<file path="config.mk">
export PLATFORM = asap7
export DESIGN_NAME = tilt_dir_decoder_flat
export DESIGN_NICKNAME = d
export VERILOG_FILES = /design/src/rtl/tilt_dir_decoder_if.sv /design/src/rtl/tilt_dir_decoder.sv /design/src/flat_wrapper.sv
export SDC_FILE = /design/constraint.sdc
export NUM_CORES = 1
export LEC_CHECK = 0
export BUFFER_PORTS_ARGS = -buffer_cell BUFx2_ASAP7_75t_R
export CORE_ASPECT_RATIO = 0.7
export CORE_MARGIN = 1.5
export CORE_UTILIZATION = 55
export CORNER = BC
export DETAILED_ROUTE_END_ITERATION = 6
export GPL_ROUTABILITY_DRIVEN = 0
export PLACE_DENSITY = 0.87
export SYNTH_ARGS = -nofsm -noshare
export SYNTH_HDL_FRONTEND = slang
export SYNTH_SLANG_ARGS = --single-unit
</file>
<file path="constraint.sdc">
# times in ps, capacitances in fF
create_clock -name iCLK -period 600 [get_ports iCLK]
set_input_delay 0 -clock iCLK [delete_from_list [all_inputs] [get_ports iCLK]]
set_output_delay 0 -clock iCLK [all_outputs]
set_load 3 [all_outputs]
</file>
<file path="src/rtl/tilt_dir_decoder_if.sv">
// Signal bundle between the G-sensor readout stage and the tilt direction decoder.
// The readout side drives the raw bytes, the decoder returns the heading and averaged tilt.
interface tilt_dir_decoder_if;
  logic [7:0]  iX_L;
  logic [7:0]  iX_H;
  logic [7:0]  iY_L;
  logic [7:0]  iY_H;
  logic [1:0]  oDIR;
  logic        oDIR_VALID;
  logic [15:0] oTILT_X;
  logic [15:0] oTILT_Y;
  logic        oFLAT;

  modport master (
    output iX_L, iX_H, iY_L, iY_H,
    input  oDIR, oDIR_VALID, oTILT_X, oTILT_Y, oFLAT
  );

  modport slave (
    input  iX_L, iX_H, iY_L, iY_H,
    output oDIR, oDIR_VALID, oTILT_X, oTILT_Y, oFLAT
  );
endinterface

</file>
<file path="src/rtl/tilt_dir_decoder.sv">
// Turns raw accelerometer X/Y bytes into a debounced snake heading (sample, 4-tap average,
// dominant axis vs threshold, stability debounce). Define TILT_NO_REVERSE_EN to block 180-degree turns.
module tilt_dir_decoder #(
  parameter int unsigned SAMPLE_DIV = 40000,
  parameter int unsigned THRESH     = 64,
  parameter int unsigned STABLE_N   = 3,
  parameter logic [1:0]  INIT_DIR   = 2'd1
) (
  input  logic            iCLK,
  input  logic            iRST,
  tilt_dir_decoder_if.slave bus
);

  localparam int unsigned DIV_W  = 16;
  localparam int unsigned SMP_W  = 16;
  localparam int unsigned SUM_W  = 18;
  localparam int unsigned MAG_W  = 17;
  localparam int unsigned CNT_W  = 4;
  localparam int unsigned CAND_W = 3;
  localparam int unsigned TAPS   = 4;

  localparam logic [DIV_W-1:0]  DIV_LAST   = DIV_W'(SAMPLE_DIV - 1);
  localparam logic [MAG_W-1:0]  THRESH_MAG = MAG_W'(THRESH);
  localparam logic [CNT_W-1:0]  STABLE_CNT = CNT_W'(STABLE_N);
  localparam logic [CNT_W-1:0]  CNT_MAX    = '1;

  localparam logic [1:0] DIR_UP    = 2'd0;
  localparam logic [1:0] DIR_RIGHT = 2'd1;
  localparam logic [1:0] DIR_DOWN  = 2'd2;
  localparam logic [1:0] DIR_LEFT  = 2'd3;
  localparam logic [CAND_W-1:0] CAND_NONE = 3'b100;

`ifdef TILT_NO_REVERSE_EN
  localparam bit NO_REVERSE = 1'b1;
`else
  localparam bit NO_REVERSE = 1'b0;
`endif

  typedef enum logic [1:0] {S_WAIT, S_CAPTURE, S_SUM, S_DECIDE} state_t;

  state_t                  state;
  logic [DIV_W-1:0]        div;
  logic signed [SMP_W-1:0] hist_x [TAPS];
  logic signed [SMP_W-1:0] hist_y [TAPS];
  logic signed [SMP_W-1:0] tilt_x;
  logic signed [SMP_W-1:0] tilt_y;
  logic [1:0]              dir;
  logic                    dir_valid;
  logic                    flat;
  logic [CNT_W-1:0]        stable_cnt;
  logic [CAND_W-1:0]       last_cand;

  logic signed [SUM_W-1:0] sum_x_c;
  logic signed [SUM_W-1:0] sum_y_c;
  logic signed [MAG_W-1:0] ext_x_c;
  logic signed [MAG_W-1:0] ext_y_c;
  logic [MAG_W-1:0]        mag_x_c;
  logic [MAG_W-1:0]        mag_y_c;
  logic [MAG_W-1:0]        mag_dom_c;
  logic [1:0]              dir_cand_c;
  logic                    flat_c;
  logic [CAND_W-1:0]       cand_c;
  logic [CNT_W-1:0]        cnt_next_c;
  logic                    commit_c;

  logic signed [SMP_W-1:0] raw_x_c;
  logic signed [SMP_W-1:0] raw_y_c;

  assign raw_x_c = {bus.iX_H, bus.iX_L};
  assign raw_y_c = {bus.iY_H, bus.iY_L};

  // Window sums, sign-extended to 18 bits so four full-scale samples cannot overflow
  always_comb begin
    sum_x_c = '0;
    sum_y_c = '0;
    for (int i = 0; i < int'(TAPS); i++) begin
      sum_x_c = sum_x_c + SUM_W'(hist_x[i]);
      sum_y_c = sum_y_c + SUM_W'(hist_y[i]);
    end
  end

  // Magnitudes carry one extra bit so |-32768| is representable
  always_comb begin
    ext_x_c = MAG_W'(tilt_x);
    ext_y_c = MAG_W'(tilt_y);
    mag_x_c = tilt_x[SMP_W-1] ? -ext_x_c : ext_x_c;
    mag_y_c = tilt_y[SMP_W-1] ? -ext_y_c : ext_y_c;
  end

  // Candidate heading: X wins ties; a zero axis value never clears a nonzero threshold
  always_comb begin
    mag_dom_c  = '0;
    dir_cand_c = DIR_RIGHT;
    flat_c     = 1'b1;
    cand_c     = CAND_NONE;
    if (mag_x_c >= mag_y_c) begin
      mag_dom_c  = mag_x_c;
      dir_cand_c = tilt_x[SMP_W-1] ? DIR_LEFT : DIR_RIGHT;
    end else begin
      mag_dom_c  = mag_y_c;
      dir_cand_c = tilt_y[SMP_W-1] ? DIR_DOWN : DIR_UP;
    end
    flat_c = (mag_dom_c < THRESH_MAG);
    if (!flat_c) begin
      cand_c = {1'b0, dir_cand_c};
    end
    if (NO_REVERSE && !flat_c && (dir_cand_c == (dir ^ 2'b10))) begin
      cand_c = CAND_NONE;
    end
  end

  // Debounce: count repeats of the same candidate, commit once it has been seen STABLE_N times
  always_comb begin
    cnt_next_c = CNT_W'(1);
    commit_c   = 1'b0;
    if (cand_c == last_cand) begin
      cnt_next_c = (stable_cnt == CNT_MAX) ? stable_cnt : stable_cnt + CNT_W'(1);
    end
    commit_c = (cand_c != CAND_NONE) && (cand_c[1:0] != dir) && (cnt_next_c >= STABLE_CNT);
  end

  // Sequencer, free-running divider and all registered state
  always_ff @(posedge iCLK or posedge iRST) begin
    if (iRST) begin
      state      <= S_WAIT;
      div        <= '0;
      for (int i = 0; i < int'(TAPS); i++) begin
        hist_x[i] <= '0;
        hist_y[i] <= '0;
      end
      tilt_x     <= '0;
      tilt_y     <= '0;
      dir        <= INIT_DIR;
      dir_valid  <= 1'b0;
      flat       <= 1'b1;
      stable_cnt <= '0;
      last_cand  <= CAND_NONE;
    end else begin
      dir_valid <= 1'b0;
      div       <= (div == DIV_LAST) ? '0 : div + DIV_W'(1);
      case (state)
        S_WAIT: begin
          if (div == DIV_LAST) begin
            state <= S_CAPTURE;
          end
        end
        S_CAPTURE: begin
          hist_x[0] <= raw_x_c;
          hist_y[0] <= raw_y_c;
          for (int i = 1; i < int'(TAPS); i++) begin
            hist_x[i] <= hist_x[i-1];
            hist_y[i] <= hist_y[i-1];
          end
          state <= S_SUM;
        end
        S_SUM: begin
          tilt_x <= SMP_W'(sum_x_c >>> 2);
          tilt_y <= SMP_W'(sum_y_c >>> 2);
          state  <= S_DECIDE;
        end
        S_DECIDE: begin
          flat       <= flat_c;
          stable_cnt <= cnt_next_c;
          last_cand  <= cand_c;
          if (commit_c) begin
            dir       <= cand_c[1:0];
            dir_valid <= 1'b1;
          end
          state <= S_WAIT;
        end
        default: state <= S_WAIT;
      endcase
    end
  end

  assign bus.oDIR       = dir;
  assign bus.oDIR_VALID = dir_valid;
  assign bus.oTILT_X    = tilt_x;
  assign bus.oTILT_Y    = tilt_y;
  assign bus.oFLAT      = flat;

endmodule
</file>
<file path="src/flat_wrapper.sv">
// flat-port wrapper written by rule: the top's interface ports become plain ports
module tilt_dir_decoder_flat 
#(
  parameter int unsigned SAMPLE_DIV = 40000,
  parameter int unsigned THRESH     = 64,
  parameter int unsigned STABLE_N   = 3,
  parameter logic [1:0]  INIT_DIR   = 2'd1
)
  (iCLK, iRST, bus_iX_L, bus_iX_H, bus_iY_L, bus_iY_H, bus_oDIR, bus_oDIR_VALID, bus_oTILT_X, bus_oTILT_Y, bus_oFLAT);
  tilt_dir_decoder_if bus_i ();
  input  logic iCLK;
  input  logic iRST;
  input wire logic [$bits(bus_i.iX_L)-1:0] bus_iX_L;
  input wire logic [$bits(bus_i.iX_H)-1:0] bus_iX_H;
  input wire logic [$bits(bus_i.iY_L)-1:0] bus_iY_L;
  input wire logic [$bits(bus_i.iY_H)-1:0] bus_iY_H;
  output wire logic [$bits(bus_i.oDIR)-1:0] bus_oDIR;
  output wire logic [$bits(bus_i.oDIR_VALID)-1:0] bus_oDIR_VALID;
  output wire logic [$bits(bus_i.oTILT_X)-1:0] bus_oTILT_X;
  output wire logic [$bits(bus_i.oTILT_Y)-1:0] bus_oTILT_Y;
  output wire logic [$bits(bus_i.oFLAT)-1:0] bus_oFLAT;
  assign bus_i.iX_L = bus_iX_L;
  assign bus_i.iX_H = bus_iX_H;
  assign bus_i.iY_L = bus_iY_L;
  assign bus_i.iY_H = bus_iY_H;
  assign bus_oDIR = bus_i.oDIR;
  assign bus_oDIR_VALID = bus_i.oDIR_VALID;
  assign bus_oTILT_X = bus_i.oTILT_X;
  assign bus_oTILT_Y = bus_i.oTILT_Y;
  assign bus_oFLAT = bus_i.oFLAT;
  tilt_dir_decoder #(.SAMPLE_DIV(SAMPLE_DIV), .THRESH(THRESH), .STABLE_N(STABLE_N), .INIT_DIR(INIT_DIR)) u_core (.iCLK(iCLK), .iRST(iRST), .bus(bus_i));
endmodule
</file>
### Yosys cells after proc, flatten, opt, wreduce, memory -nomap -nowiden

Cells that the tools add are included.

* bits in registers: 189
* input port bits: 34
* output and inout bits: 36
* word-level logic and storage cells: 57

* add/subtract/negate cells: 10
* magnitude comparators: 3
* eq/ne operators: 9
* mux-type cells: 14
* reductions and logical operators: 4

Operators by type and width (number)
* two-way mux 17 bit: 3
* adder 17 x 16 -> 18 bit: 2
* adder 18 x 16 -> 18 bit: 2
* adder 16 x 16 -> 17 bit: 2
* negator 16 -> 17 bit: 2
* greater-or-equal comparator 17 bit: 1
* less-than comparator 17 x 7 -> 1 bit, second input constant: 1
* adder 16 x 1 -> 16 bit, second input constant: 1
* equality test 16 bit, second input constant: 1
* two-way mux 16 bit: 1
* two-way mux 2 bit: 4
* two-way mux 4 bit: 2
* case mux 2 bit (4 select lines): 1
* adder 4 x 1 -> 4 bit, second input constant: 1
* equality test 2 bit, second input constant: 2
* equality test 4 bit, second input constant: 1
* greater-or-equal comparator 4 x 2 -> 1 bit, second input constant: 1
* equality test 3 bit: 1
* two-way mux 3 bit: 1
* != test 3 bit, second input constant: 1
* equality test 2 x 1 -> 1 bit, second input constant: 1
* logical AND 1 bit: 2
* logical NOT 2 bit: 1
* two-way mux 1 bit: 2
* 3 further kinds: 3

### Logic depth before layout (Yosys ltp)

Gate-level depths: netlist of the first run.

* depth in word-level cells: 12
* mapped depth: 21
* depth with buffers taken out: 21

### Least setup slack after synthesis of the first run

Ideal clock, no wire load.

* kind: reg2reg
* from: reg u_core.hist_x[18] (netlist bit)
* to: reg u_core.tilt_x[15] (netlist: u_core.bus.oTILT_X[15])
* setup time: 14.7 ps
* data arrival time: 483.4 ps
* required time: 585.3 ps
* setup slack: 101.9 ps
* cell stages (with the launch flop): 22
* path buffers: 0
* clock period less this slack: 498.1 ps
* cell sequence: DFFASRHQNx1 INVx1 FAx1 INVx1 FAx1 NOR2x1 OA211x2 OAI21x1 INVx1 FAx1 MAJx2 OA221x2 OA222x2 OA31x2 OR3x1 OA211x2 MAJx2 MAJx2 MAJx2 MAJx2 XOR2x2 AO21x1

* longest elaborated chain between the ends: 2

Ends and longest elaborated chain
* start: declaration: RTL line tilt_dir_decoder.sv:43 `logic signed [SMP_W-1:0] hist_x [TAPS];`
* start signal: indexed assignment: RTL line tilt_dir_decoder.sv:151 `hist_x[i] <= hist_x[i-1];`
* adder 17 x 16 -> 18 bit: RTL line tilt_dir_decoder.sv:77 `sum_x_c = sum_x_c + SUM_W'(hist_x[i]);`
* adder 18 x 16 -> 18 bit: RTL line tilt_dir_decoder.sv:77
* end signal: assignment: RTL line tilt_dir_decoder.sv:157 `tilt_x <= SMP_W'(sum_x_c >>> 2);`
* end: declaration: RTL line tilt_dir_decoder.sv:45 `logic signed [SMP_W-1:0] tilt_x;`

No other way between the ends.
A chain may end at the register's enable or synchronous reset.

### Final worst setup path of the first run

Ends and elaborated chain as after synthesis.

==> metrics.md, run 1 <==
| Metric | Value |
|---|---|
| Area leader, netlist | `DFFASRHQNx1` |
| Distinct cells, synth | `55` |
| CTS Root Buffer Type | `BUFx8` |
| Area of the die | `approximately 470 µm²` |
| Vias in the first global route | `~12000` |
| Largest net degree at the start of global routing | `~140` |
| Compound-cell area share of the yosys netlist | `20.2%` |
| Clock Latency Late Sink | `about 60 ps` |
| Cell area after placement | `between 200 and 250 µm²` |
| RSZ-0062 raised after global routing | `false` |
| F_max | `1880 MHz` |
| Post-synthesis simple-gate area fraction | `between 10% and 20%` |
| Skew final | `5.46 ps` |
| Hold Path Class | `in2async` |
| Most common flop cell mapped by yosys | `DFFASRHQNx1` |
| Global-route wire length before repair | `between 5 and 6 mm` |
| Final setup TNS | `0 ps` |
| Largest family of logic cells by synthesized area | `compound AO/OA/AOI/OAI gates` |
| Async S/R FF share, synth | `between 90% and 100%` |
| CTS max path bufs | `2` |
| Clock-pin slew on the worst setup and hold paths | `14 ps` |
| Starting density of the core | `~56%` |
| Core area | `between 300 and 400 µm²` |
| Die Span Y | `about 19 µm` |
| Violated checks | `slew limit` |
| Post-Syn Area | `a little under 200 µm²` |
| GRT Util Overall | `9.39%` |
| DIE WIDTH | `25.3 µm` |
| I/O Buffers | `69` |
| XOR/XNOR share of the synthesized area | `8.12%` |
| GRT Residual Overflow | `0` |
| # diodes | `0` |
| Wirelength, routed | `approximately 3.6 mm` |
| Least-Margin Pin Slew | `a little under 400 ps` |
| TritonCTS Sinks | `188` |
| Hold buffers post-CTS | `about 100` |
| # rows | `between 50 and 60` |
| CP max FO | `3` |
| Dpl hpwl | `2.53 mm` |
| CP required | `~640 ps` |
| CTS tree | `done` |
| Final Util | `63.4%` |
| Final nets | `~1800` |
| DR WL/cell | `1.99 µm` |
| Post-synthesis cell count | `1387` |
| Final setup vio count | `0` |
| Share of layout cells above drive strength 1 | `a little over a third` |
| Pwr Total | `0.000789 W` |
| Maximum vdd ir drop | `slightly above 0.002 V` |
| Cell area after layout | `approximately 220 µm²` |
| Leakage | `around 140 nW` |
| Fin cells | `between 1500 and 2000` |
| Synth area leaders | `DFFASRHQNx1 37%, OA21x2 8.6%, FAx1 6.7%` |
| Synthesized area per cell | `around 0.14 µm²` |
| Drt initial violations | `roughly 490` |
| Resize count post-CTS | `0` |
| Adder-cell share of the synthesized area | `under 10%` |
| Period minus WS final | `~530 ps` |
| Worst path arrival time | `approximately 570 ps` |
| Placed cells | `approximately 1700` |
| Synth warnings | `1` |
| CTS Buf Count | `17` |
| Drt pass-1 iters | `4` |
| DRC violations left | `0` |
| CP Class | `reg2reg` |
| Worst setup SP type | `flip-flop` |
| # Post-CTS Setup Buffers | `0` |
| Top-count cell post-synth | `INVx1` |
| Post-synth top area share | `a little under two fifths` |
| Max_slew headroom | `-23.9%` |
| Status | `complete, but fails checks` |
| Pins Over Slew Limit | `around 110` |
| DR vias/cell | `roughly 7.4` |
| Power Density | `3620 nW/µm²` |
| CP Capture Type | `flip-flop` |
| Final Hold Viols | `0` |
| #FFs+latches synth | `about 190` |
| Register area share after synthesis | `between 30% and 40%` |
| H-tree lvl count | `4` |
| Layout Area Growth over Synthesis | `13.4%` |
| Most common library cells after synthesis | `239 x INVx1, 188 x DFFASRHQNx1, 161 x OA21x2, 144 x OR3x1` |
| Ports | `70` |
| Maxcap violations | `0` |
| Via count | `~13000` |
| Number of routed nets with antenna violations | `0` |
| Period utilisation layout | `88.5%` |
-- through the flow --
step,setup WS (ps),hold WS [ps]
after floorplan,102,4.88
after global placement,86.7,18.6
after detailed placement,76.1,18.2
after CTS,69.1,0.0202
after global routing,47.4,1.11
final,69.3,0.443
-- cells by family after synthesis --
| family | after synthesis |
|---|---|
| AO/OA/AOI/OAI | 335 |
| XOR/XNOR | 97 |
| adder cells (fa/ha/maj) | 83 |
| buffers and inverters | 321 |
| flip-flops | 188 |
| other | 1 |
| AND/OR/NAND/NOR | 362 |
-- registers in the layout, indices dropped and copies added, names as in the netlist --
name                   cells
u_core.bus.oDIR_VALID      1
u_core.bus.oTILT_X        16
u_core.last_cand           3
u_core.div                16
u_core.bus.oDIR            2
u_core.hist_y             64
u_core.bus.oTILT_Y        16
u_core.hist_x             64
u_core.stable_cnt          4
u_core.state               2
-- report_power, final --
part / leakage [nW] / switching, W / total (W) / internal (W)
clock network: 6.58 / 0.000216 / 0.000496 / 0.000280
registers: 18.8 / 0 / 0.000257 / 0.000257
logic: 111 / 0.0000245 / 0.0000365 / 0.0000119
total: 136 / 0.000240 / 0.000789 / 0.000549
-- cell usage in the layout, fill, tap and decap left out, types with 4 or more instances in the layout --
cell type,instances
XNOR2x2,63
BUFx3,4
XOR2x2,32
FAx1,63
TIEHIx1,188
OAI21x1,18
AND4x1,9
AO221x1,9
AND2x2,45
INVx4,4
OR2x2,28
AOI21x1,19
INVx1,237
AOI211x1,6
AOI22x1,8
OA221x2,7
AO32x1,5
AND3x1,36
OR3x1,144
AND5x1,8
BUFx16f,16
OAI22x1,6
OR4x1,9
MAJx2,20
AO31x2,7
NAND3x1,5
NAND2x1,35
OA211x2,8
AND4x2,6
DFFASRHQNx1,188
AO21x1,58
BUFx2,174
OR5x1,4
OA21x2,161
NOR2x1,26
OA22x2,5
-- layer usage --
metal | vias up | share of wire (%) | track usage (%) | wire length [µm]
M1 | 4885 | - | - | -
M2 | 7438 | 35 | 23.1 | 1280
M3 | 1026 | 51 | 18.8 | 1830
M4 | 77 | 12 | 2.51 | 447
M5 | 0 | 1.7 | 1.45 | 62
M6 | 0 | 0 | 0 | 0
M7 | - | 0 | 0 | 0
-- layout make-up --
type | instances | area (µm²)
sequential | 188 | 71.3
clock buffer | 19 | 5.55
tie | 188 | 8.22
tap | 114 | 3.32
multi-input combinational | 877 | 103
fill | 1528 | 125
inverter | 241 | 10.6
timing repair buffer | 180 | 13.4
clock inverter | 12 | 2.07
-- final timing paths --
| kind | from | end | slack, ps | cells past startpoint |
|---|---|---|---|---|
| min in group iCLK | bus_iX_L[4] | u_core.hist_x[52]$_DFFE_PP0P_ | 4 | 6 |
| min | iRST | u_core.hist_y[58]$_DFFE_PP0P_ | 0.4 | 5 |
| max reg2reg | u_core.hist_x[18]$_DFFE_PP0P_ | u_core.bus.oTILT_X[15]$_DFFE_PP0P_ | 69 | 21 |
| max in group asynchronous | iRST | u_core.bus.oDIR[0]$_DFFE_PP1P_ | 474 | 6 |
| max | u_core.hist_x[18]$_DFFE_PP0P_ | u_core.bus.oTILT_X[15]$_DFFE_PP0P_ | 69 | 21 |
| min reg2reg | u_core.div[0]$_DFF_PP0_ | u_core.div[0]$_DFF_PP0_ | 38 | 0 |
-- worst max-delay path, cell delays in order, from the launching register on --
cell and delay [ps]:
DFFASRHQNx1 38, INVx1 17, FAx1 33, INVx1 13, FAx1 63, NOR2x1 15, OA211x2 25, OAI21x1 7
INVx1 10, FAx1 19, MAJx2 27, OA221x2 26, OA222x2 25, OA31x2 21, OR3x1 20, OA211x2 31
MAJx2 22, MAJx2 22, MAJx2 21, MAJx2 20, XOR2x2 24, AO21x1 13
Power figures use the tool's default switching activity.
==> run 2: changes to the inputs <==
Settings changed: ABC_AREA from default to 1, CTS_CLUSTER_SIZE from default to 12.
==> run 2 against run 1 <==
  * The flow now finishes without violations
  * Via count decreased by 6.2%
  * Combinational power fell by 1%
  * Sequential cell count unchanged
  * Count of clock-buffer cells in the layout grew 2
  * Design area is 0.27% lower
==> metrics.md, run 2 <==
| Metric | Value |
|---|---|
| Core area | `331 µm² (-3.4%)` |
| #FFs+latches synth | `188 (unchanged)` |
| CTS Buf Count | `17 (unchanged)` |
| CTS tree | `done` |
| Starting density of the core | `56.0% (about the same)` |
| Ports | `70 (unchanged)` |
| F_max | `2160 MHz (+14%)` |
| Number of routed nets with antenna violations | `0 (unchanged)` |
| Worst path bufs/invs | `3 (unchanged)` |
| Via count | `12600 (-6.2%)` |
| Most common flop cell mapped by yosys | `DFFASRHQNx1` |
| R2R depth | `19 (-9.5%)` |
| Resize count post-CTS | `0 (unchanged)` |
| Worst path arrival time | `509 ps (-66 ps)` |
| Post-synthesis cell count | `1402 (+1.1%)` |
| Drt initial violations | `335 (-31%)` |
| DR WL/cell | `1.79 µm (-10%)` |
| CP Class | `reg2reg` |
| Register area share after synthesis | `38.4% (+1.3 points)` |
| FF-to-FF End | `u_core.bus.oTILT_X[15]$_DFFE_PP0P_` |
| Wirelength, routed | `3.40 mm (-6.2%)` |
| CTS Root Buffer Type | `BUFx8` |
| Area leader, netlist | `DFFASRHQNx1` |
| Period utilisation layout | `77.3% (-11 points)` |
| Distinct cells, synth | `38 (-31%)` |
| Share of layout cells above drive strength 1 | `24.8% (-11 points)` |
| GRT Util Overall | `9.23% (-0.16 points)` |
| DIE WIDTH | `25.0 µm (-1.5%)` |
| Async S/R FF share, synth | `100% (unchanged)` |
| TritonCTS Sinks | `188 (unchanged)` |
| Final setup vio count | `0 (unchanged)` |
| Skew final | `6.36 ps (+0.908 ps)` |
| Maxcap violations | `0 (unchanged)` |
| Reg area | `71.3 µm² (unchanged)` |
| CP required | `645 ps (about the same)` |
| Worst setup SP type | `flip-flop` |
| Global-route wire length before repair | `5.61 mm (-4.7%)` |
| CP Capture Type | `flip-flop` |
| Cell area after layout | `217 µm² (-0.27%)` |
| Commonest non-fill, non-tap cell in the layout | `INVx1` |
| RSZ-0062 raised after global routing | `false` |
| Synth area leaders | `DFFASRHQNx1 38%, AO21x1 9.0%, NOR2x1 8.8%` |
| Final setup TNS | `0 ps (unchanged)` |
| FF-to-FF Start | `u_core.hist_x[19]$_DFFE_PP0P_` |
| Fillers | `1500 (-1.8%)` |
| Multi-input gate area | `97.9 µm² (-5.3%)` |
| Drt pass-1 iters | `4 (unchanged)` |
| Final Util | `65.5% (+2.1 points)` |
| Cell area after placement | `200 µm² (-1.4%)` |
| # rows | `56 (-1.8%)` |
| Dpl hpwl | `2.49 mm (-1.4%)` |
| Status | `completed` |
| Worst path cell trace | `INVx1 > FAx1 > INVx1 > FAx1 > AO22x1 > OAI22x1 > FAx1 > INVx1 > AO21x1 > AO21x1 > NAND2x1 > AO22x1 > OAI21x1 > AO221x1 > AND3x1 > AO21x1 > AOI211x1 > XOR2x2 > AO21x1` |
| Post-synth top area share | `38.4% (+1.3 points)` |
| Vias in the first global route | `11900 (-1.3%)` |
| Crit-path slowest cell | `FAx1` |
| Final Hold Viols | `0 (unchanged)` |
| DR vias/cell | `6.63 (-10%)` |
| Most common library cells after synthesis | `288 x INVx1, 190 x AO21x1, 188 x DFFASRHQNx1, 186 x NOR2x1, 97 x XOR2x2` |
| GRT Residual Overflow | `0 (unchanged)` |
| Layout Area Growth over Synthesis | `17.1%` |
| Flop2flop setup slack | `136 ps (+67 ps)` |
| Setup WS post-layout | `136 ps (+67.0 ps)` |
| Power Density | `3750 nW/µm² (+3.5%)` |
| Top-count cell post-synth | `INVx1` |
| Area of the die | `458 µm² (-2.9%)` |
| CP peak stage delay | `58 ps (-5 ps)` |
| DRC violations left | `0 (unchanged)` |
| Die Span Y | `18.4 µm (-1.4%)` |
| I/O Buffers | `69 (unchanged)` |
| CP max FO | `3 (unchanged)` |
| Clock Latency Late Sink | `63 ps (+2 ps)` |
| Commonest cells after routing, fill and taps aside | `287 x INVx1, 201 x BUFx2, 190 x AO21x1, 188 x DFFASRHQNx1, 188 x TIEHIx1` |
| Largest net degree at the start of global routing | `79 (-42%)` |
| Post-Syn Area | `186 µm² (-3.4%)` |
| Most frequent CP cell | `AO21x1` |
| Clock-pin slew on the worst setup and hold paths | `13 ps (about the same)` |
| Pre-CTS setup slack | `143 ps (+67.3 ps)` |
| Hold Path Class | `in2async` |
| Leakage | `127 nW (-6.6%)` |
| Period minus WS final | `464 ps (-67.0 ps)` |
| Pins Over Slew Limit | `0 (-100%)` |
| Top Family by Delay on Critical Path | `compound AO/OA/AOI/OAI gates` |
| H-tree lvl count | `4 (unchanged)` |
| Max_slew headroom | `17.9% (+42 points)` |
| Final nets | `1871 (+4.5%)` |
| Synthesized area per cell | `0.132 µm² (-4.4%)` |
| Synth warnings | `1 (unchanged)` |
| Least-Margin Pin Slew | `263 ps (-134 ps)` |
| # diodes | `0 (unchanged)` |
| Largest regs | `u_core.hist_x x64, u_core.hist_y x64` |
| Maximum vdd ir drop | `0.00347 V (+69%)` |
| CTS max path bufs | `2 (unchanged)` |
-- run 2: changes by cell type after synthesis, moves of 13 or more --
| cell | change |
|---|---|
| NOR2x1 | +160 |
| OR3x1 | -144 |
| OA21x2 | -140 |
| AO21x1 | +132 |
| XOR2x2 | +65 |
| XNOR2x2 | -50 |
| INVx1 | +49 |
| NAND2x1 | +47 |
| BUFx2 | -23 |
| OR2x2 | -23 |
| OAI21x1 | +19 |
| AND3x1 | +17 |
| AND2x2 | -13 |
-- run 2: repair_timing --
action | CTS | global route
setup buffers | 0 | 0
endpoints found under the hold margin | 109 | 0
hold buffers | 132 | 0
-- run 2: kinds of logic (layout without fill, tap and decap cells) --
group           after synthesis  after routing  share of synthesized area (%)
compound gates              299            299                           16.0
xor+xnor                    112            112                           9.70
fa+ha+maj                    71             71                           7.50
buf+inv                     339            537                           8.87
flops                       188            188                           38.4
other cells                   1            188                         0.0236
simple gates                392            392                           19.5
-- run 2: where the power goes --
group / leakage (nW) / internal (W) / switching, W
Combinational: 101 / 0.0000115 / 0.0000244
Clock: 7.06 / 0.000306 / 0.000216
Sequential: 18.8 / 0.000257 / 0
-- run 2: area by class of cell --
type / instances / share of cell area, %
inverter: 295 / 6.02
clock buffer: 21 / 2.82
tap: 112 / 1.50
tie: 188 / 3.79
timing repair buffer: 210 / 7.19
multi-input combinational: 874 / 45.1
sequential: 188 / 32.8
clock inverter: 11 / 0.806
-- run 2: per-stage QoR --
| step | hold slack (ps) | total power (W) | std cells |
|---|---|---|---|
| 2_1_floorplan | 11.8 | 0.000281 | 1589 |
| 3_3_place_gp | 23.9 | 0.000288 | 1735 |
| 3_5_place_dp | 24.3 | 0.000288 | 1735 |
| 4_1_cts | 3.74 | 0.000818 | 1899 |
| 5_1_grt | 4.88 | 0.000835 | 1899 |
| 6_report | 6.22 | 0.000814 | 1899 |
-- run 2: worst max path at each step --
stage,start,to,cells past startpoint
after CTS,u_core.hist_x[35]$_DFFE_PP0P_,u_core.bus.oTILT_X[15]$_DFFE_PP0P_,19
after global placement,u_core.hist_x[19]$_DFFE_PP0P_,u_core.bus.oTILT_X[15]$_DFFE_PP0P_,19
after detailed placement,u_core.hist_x[35]$_DFFE_PP0P_,u_core.bus.oTILT_X[15]$_DFFE_PP0P_,19
after floorplan,iRST,u_core.bus.oDIR[0]$_DFFE_PP1P_,1
final,u_core.hist_x[19]$_DFFE_PP0P_,u_core.bus.oTILT_X[15]$_DFFE_PP0P_,19
after global routing,u_core.hist_x[35]$_DFFE_PP0P_,u_core.bus.oTILT_X[15]$_DFFE_PP0P_,19
-- run 2: worst register-to-register path: stages (launching register included) --
cell,delay (ps)
DFFASRHQNx1,45
INVx1,17
FAx1,32
INVx1,13
FAx1,58
AO22x1,33
OAI22x1,15
FAx1,29
INVx1,12
AO21x1,15
AO21x1,18
NAND2x1,10
AO22x1,25
OAI21x1,13
AO221x1,23
AND3x1,19
AO21x1,15
AOI211x1,15
XOR2x2,27
AO21x1,13
-- run 2: per-layer routing --
layer / vias to the layer above / routed length (µm) / track usage (%)
M2: 6999 / 1200 / 21.7
M6: 0 / 0 / 0
M3: 797 / 1790 / 19.4
M5: 0 / 68 / 1.79
M1: 4719 / - / -
M7: - / 0 / 0
M4: 76 / 345 / 2.15
==> run 3: changes to the inputs <==
Settings changed: ABC_AREA 1 to 0, PLACE_DENSITY 0.87 to 0.9.
Clock period 600 ps to 410 ps, I/O delays scaled along.
==> run 3 against run 2 <==
  * The flow now finishes with violations (setup timing)
  * Design area rose by 5.1%
  * Worst setup slack got worse by 250 ps
  * Clock power increased by 43%
  * Utilization grew 0.98 points
  * Die area is 3.0% higher
  * Critical path depth up 2
  * Routed wire length rose by 18%
  * Sequential cell count unchanged
  * Non-clock buffer count rose by 88
  * Register-to-register slack got worse by 250 ps
  * Largest cell class unchanged
==> metrics.md, run 3 (synthesis results as in run 1) <==
| Metric | Value |
|---|---|
| Vias in the first global route | `13100 (+10%)` |
| Violated checks | `setup timing` |
| Final Hold Viols | `0 (unchanged)` |
| # diodes | `0 (unchanged)` |
| Final setup vio count | `10 (+10)` |
| Largest net degree at the start of global routing | `137 (+73%)` |
| Pwr Total | `0.00118 W (+44%)` |
| Via count | `14300 (+14%)` |
| M4 WL | `571 µm (+66%)` |
| WL M2 | `1.28 mm (+6.9%)` |
| Commonest non-fill, non-tap cell in the layout | `INVx1` |
| DR WL/cell | `2.08 µm (+16%)` |
| Clock-pin slew on the worst setup and hold paths | `11 ps (-2 ps)` |
| CTS tree | `done` |
| RSZ-0062 raised after global routing | `true` |
| Max_slew headroom | `4.99% (-13 points)` |
| Maximum vdd ir drop | `0.00286 V (-17%)` |
| F_max | `1930 MHz (-11%)` |
| Worst setup SP type | `flip-flop` |
| Hold Path Class | `in2async` |
| Worst path cell trace | `INVx2 > FAx1 > INVx1 > FAx1 > BUFx3 > OAI22x1 > OAI21x1 > INVx1 > FAx1 > MAJx2 > OA221x2 > OA222x2 > OA31x2 > OR3x1 > OA211x2 > MAJx2 > MAJx2 > MAJx2 > MAJx2 > XOR2x2 > AO21x1` |
| CTS max path bufs | `2 (unchanged)` |
| Final Util | `66.5% (+0.98 points)` |
| Most frequent CP cell | `MAJx2` |
| Largest regs | `u_core.hist_x x64, u_core.hist_y x64` |
| Global-route wire length before repair | `6.57 mm (+17%)` |
| GRT Residual Overflow | `0 (unchanged)` |
| CP peak stage delay | `54 ps (-4 ps)` |
| H-tree lvl count | `4 (unchanged)` |
| WL M3 | `2.08 mm (+16%)` |
| Leakage | `153 nW (+20%)` |
| CTS Root Buffer Type | `BUFx8` |
| Die Span Y | `18.6 µm (+1.4%)` |
| Final nets | `1908 (+2.0%)` |
| Period minus WS final | `519 ps (+55.5 ps)` |
| Crit-path slowest cell | `FAx1` |
| Number of routed nets with antenna violations | `0 (unchanged)` |
| DR vias/cell | `7.40 (+12%)` |
| Commonest cells after routing, fill and taps aside | `226 x INVx1, 188 x DFFASRHQNx1, 188 x TIEHIx1, 174 x BUFx2, 161 x OA21x2` |
| Share of layout cells above drive strength 1 | `41.0% (+16 points)` |
| Drt pass-1 iters | `4 (unchanged)` |
| Clock Latency Late Sink | `62 ps (about the same)` |
| Final setup TNS | `-419 ps (-419 ps)` |
| CTS Buf Count | `17 (unchanged)` |
| Area of the die | `472 µm² (+3.0%)` |
| GRT Util Overall | `10.5% (+1.3 points)` |
| TritonCTS Sinks | `188 (unchanged)` |
| Pins Over Slew Limit | `0 (unchanged)` |
| Status | `complete, but fails checks` |
| Wirelength, routed | `4.02 mm (+18%)` |
| CP Class | `reg2reg` |
| Starting density of the core | `55.9% (about the same)` |
| Drt initial violations | `473 (+41%)` |
| Skew final | `5.80 ps (-0.565 ps)` |
| DIE WIDTH | `25.3 µm (+1.5%)` |
| Power Density | `5150 nW/µm² (+37%)` |
| Ports | `70 (unchanged)` |
| Min Hold Slack | `0.568 ps (-5.65 ps)` |
| CP Capture Type | `flip-flop` |
| Uppermost layer routed | `M5` |
| Core area | `343 µm² (+3.5%)` |
| CP max FO | `3 (unchanged)` |
| Least-Margin Pin Slew | `304 ps (+41.4 ps)` |
| Setup WS post-layout | `-109 ps (-245 ps)` |
| I/O Buffers | `69 (unchanged)` |
| Layout Area Growth over Synthesis | `18.9%` |
| Worst path arrival time | `564 ps (+55 ps)` |
| Period utilisation layout | `127% (+49 points)` |
| # rows | `57 (+1.8%)` |
| Maxcap violations | `0 (unchanged)` |
| Dpl hpwl | `2.69 mm (+7.8%)` |
| DRC violations left | `0 (unchanged)` |
| Fillers | `1395 (-7.0%)` |
| CP required | `454 ps (-191 ps)` |
run 3: final timing paths:
check | start | end | slack (ps) | cells past startpoint
setup / recovery | u_core.hist_x[2]$_DFFE_PP0P_ | u_core.bus.oTILT_X[15]$_DFFE_PP0P_ | -109 | 21
hold / removal | iRST | u_core.hist_y[31]$_DFFE_PP0P_ | 0.6 | 6
setup reg to reg | u_core.hist_x[2]$_DFFE_PP0P_ | u_core.bus.oTILT_X[15]$_DFFE_PP0P_ | -109 | 21
hold reg to reg | u_core.div[0]$_DFF_PP0_ | u_core.div[0]$_DFF_PP0_ | 39 | 0
max in group asynchronous | iRST | u_core.hist_x[41]$_DFFE_PP0P_ | 272 | 7
min in group iCLK | bus_iX_L[3] | u_core.hist_x[51]$_DFFE_PP0P_ | 3 | 6
run 3: area by class of cell:
type | count | area (µm²) | area share (%)
Clock buffer | 22 | 6.09 | 2.67
Inverter | 241 | 10.8 | 4.73
Timing Repair Buffer | 298 | 23.9 | 10.5
Multi-Input combinational cell | 877 | 103 | 45.3
Tie cell | 188 | 8.22 | 3.60
Clock inverter | 9 | 1.31 | 0.575
Sequential cell | 188 | 71.3 | 31.2
Tap cell | 114 | 3.32 | 1.46
run 3: metrics by stage:
step | std cells | area (µm²) | setup WS, ps
after detailed placement | 1784 | 211 | -99.4
final | 1937 | 228 | -109
after floorplan | 1574 | 200 | -85.7
after global placement | 1784 | 211 | -86.1
after global routing | 1937 | 228 | -120
after CTS | 1932 | 228 | -95.1
run 3: critical path, delay by kind of cell, from the launching register on:
family | cells | cell delay, ps
buffers and inverters | 4 | 59
adders and majority gates | 8 | 219
AOI/OAI and AO/OA | 7 | 133
DFF | 1 | 42
xor gates and xnor gates | 1 | 24
and+or+nand+nor | 1 | 20
run 3: where the power goes:
part	internal, W	switching (W)	leakage (nW)
logic	0.0000174	0.0000367	127
clock network	0.000438	0.000308	6.77
registers	0.000376	0	18.8
total	0.000831	0.000345	153
run 3: timing repair:
item / in CTS / in global routing
pin swaps: 13 / 8
resized for setup: 1 / 4
hold buffers: 103 / 0
gates cloned: 0 / 0
setup buffers: 15 / 7
hold endpoints to repair: 103 / 0
endpoints found under the setup margin: 8 / 11
run 3: metal layers:
layer | vias to the layer above | GRT usage [%]
M6 | 0 | 0
M2 | 7849 | 24.6
M3 | 1267 | 22.2
M1 | 5120 | -
M7 | - | 0
M5 | 0 | 1.94
M4 | 90 | 2.60
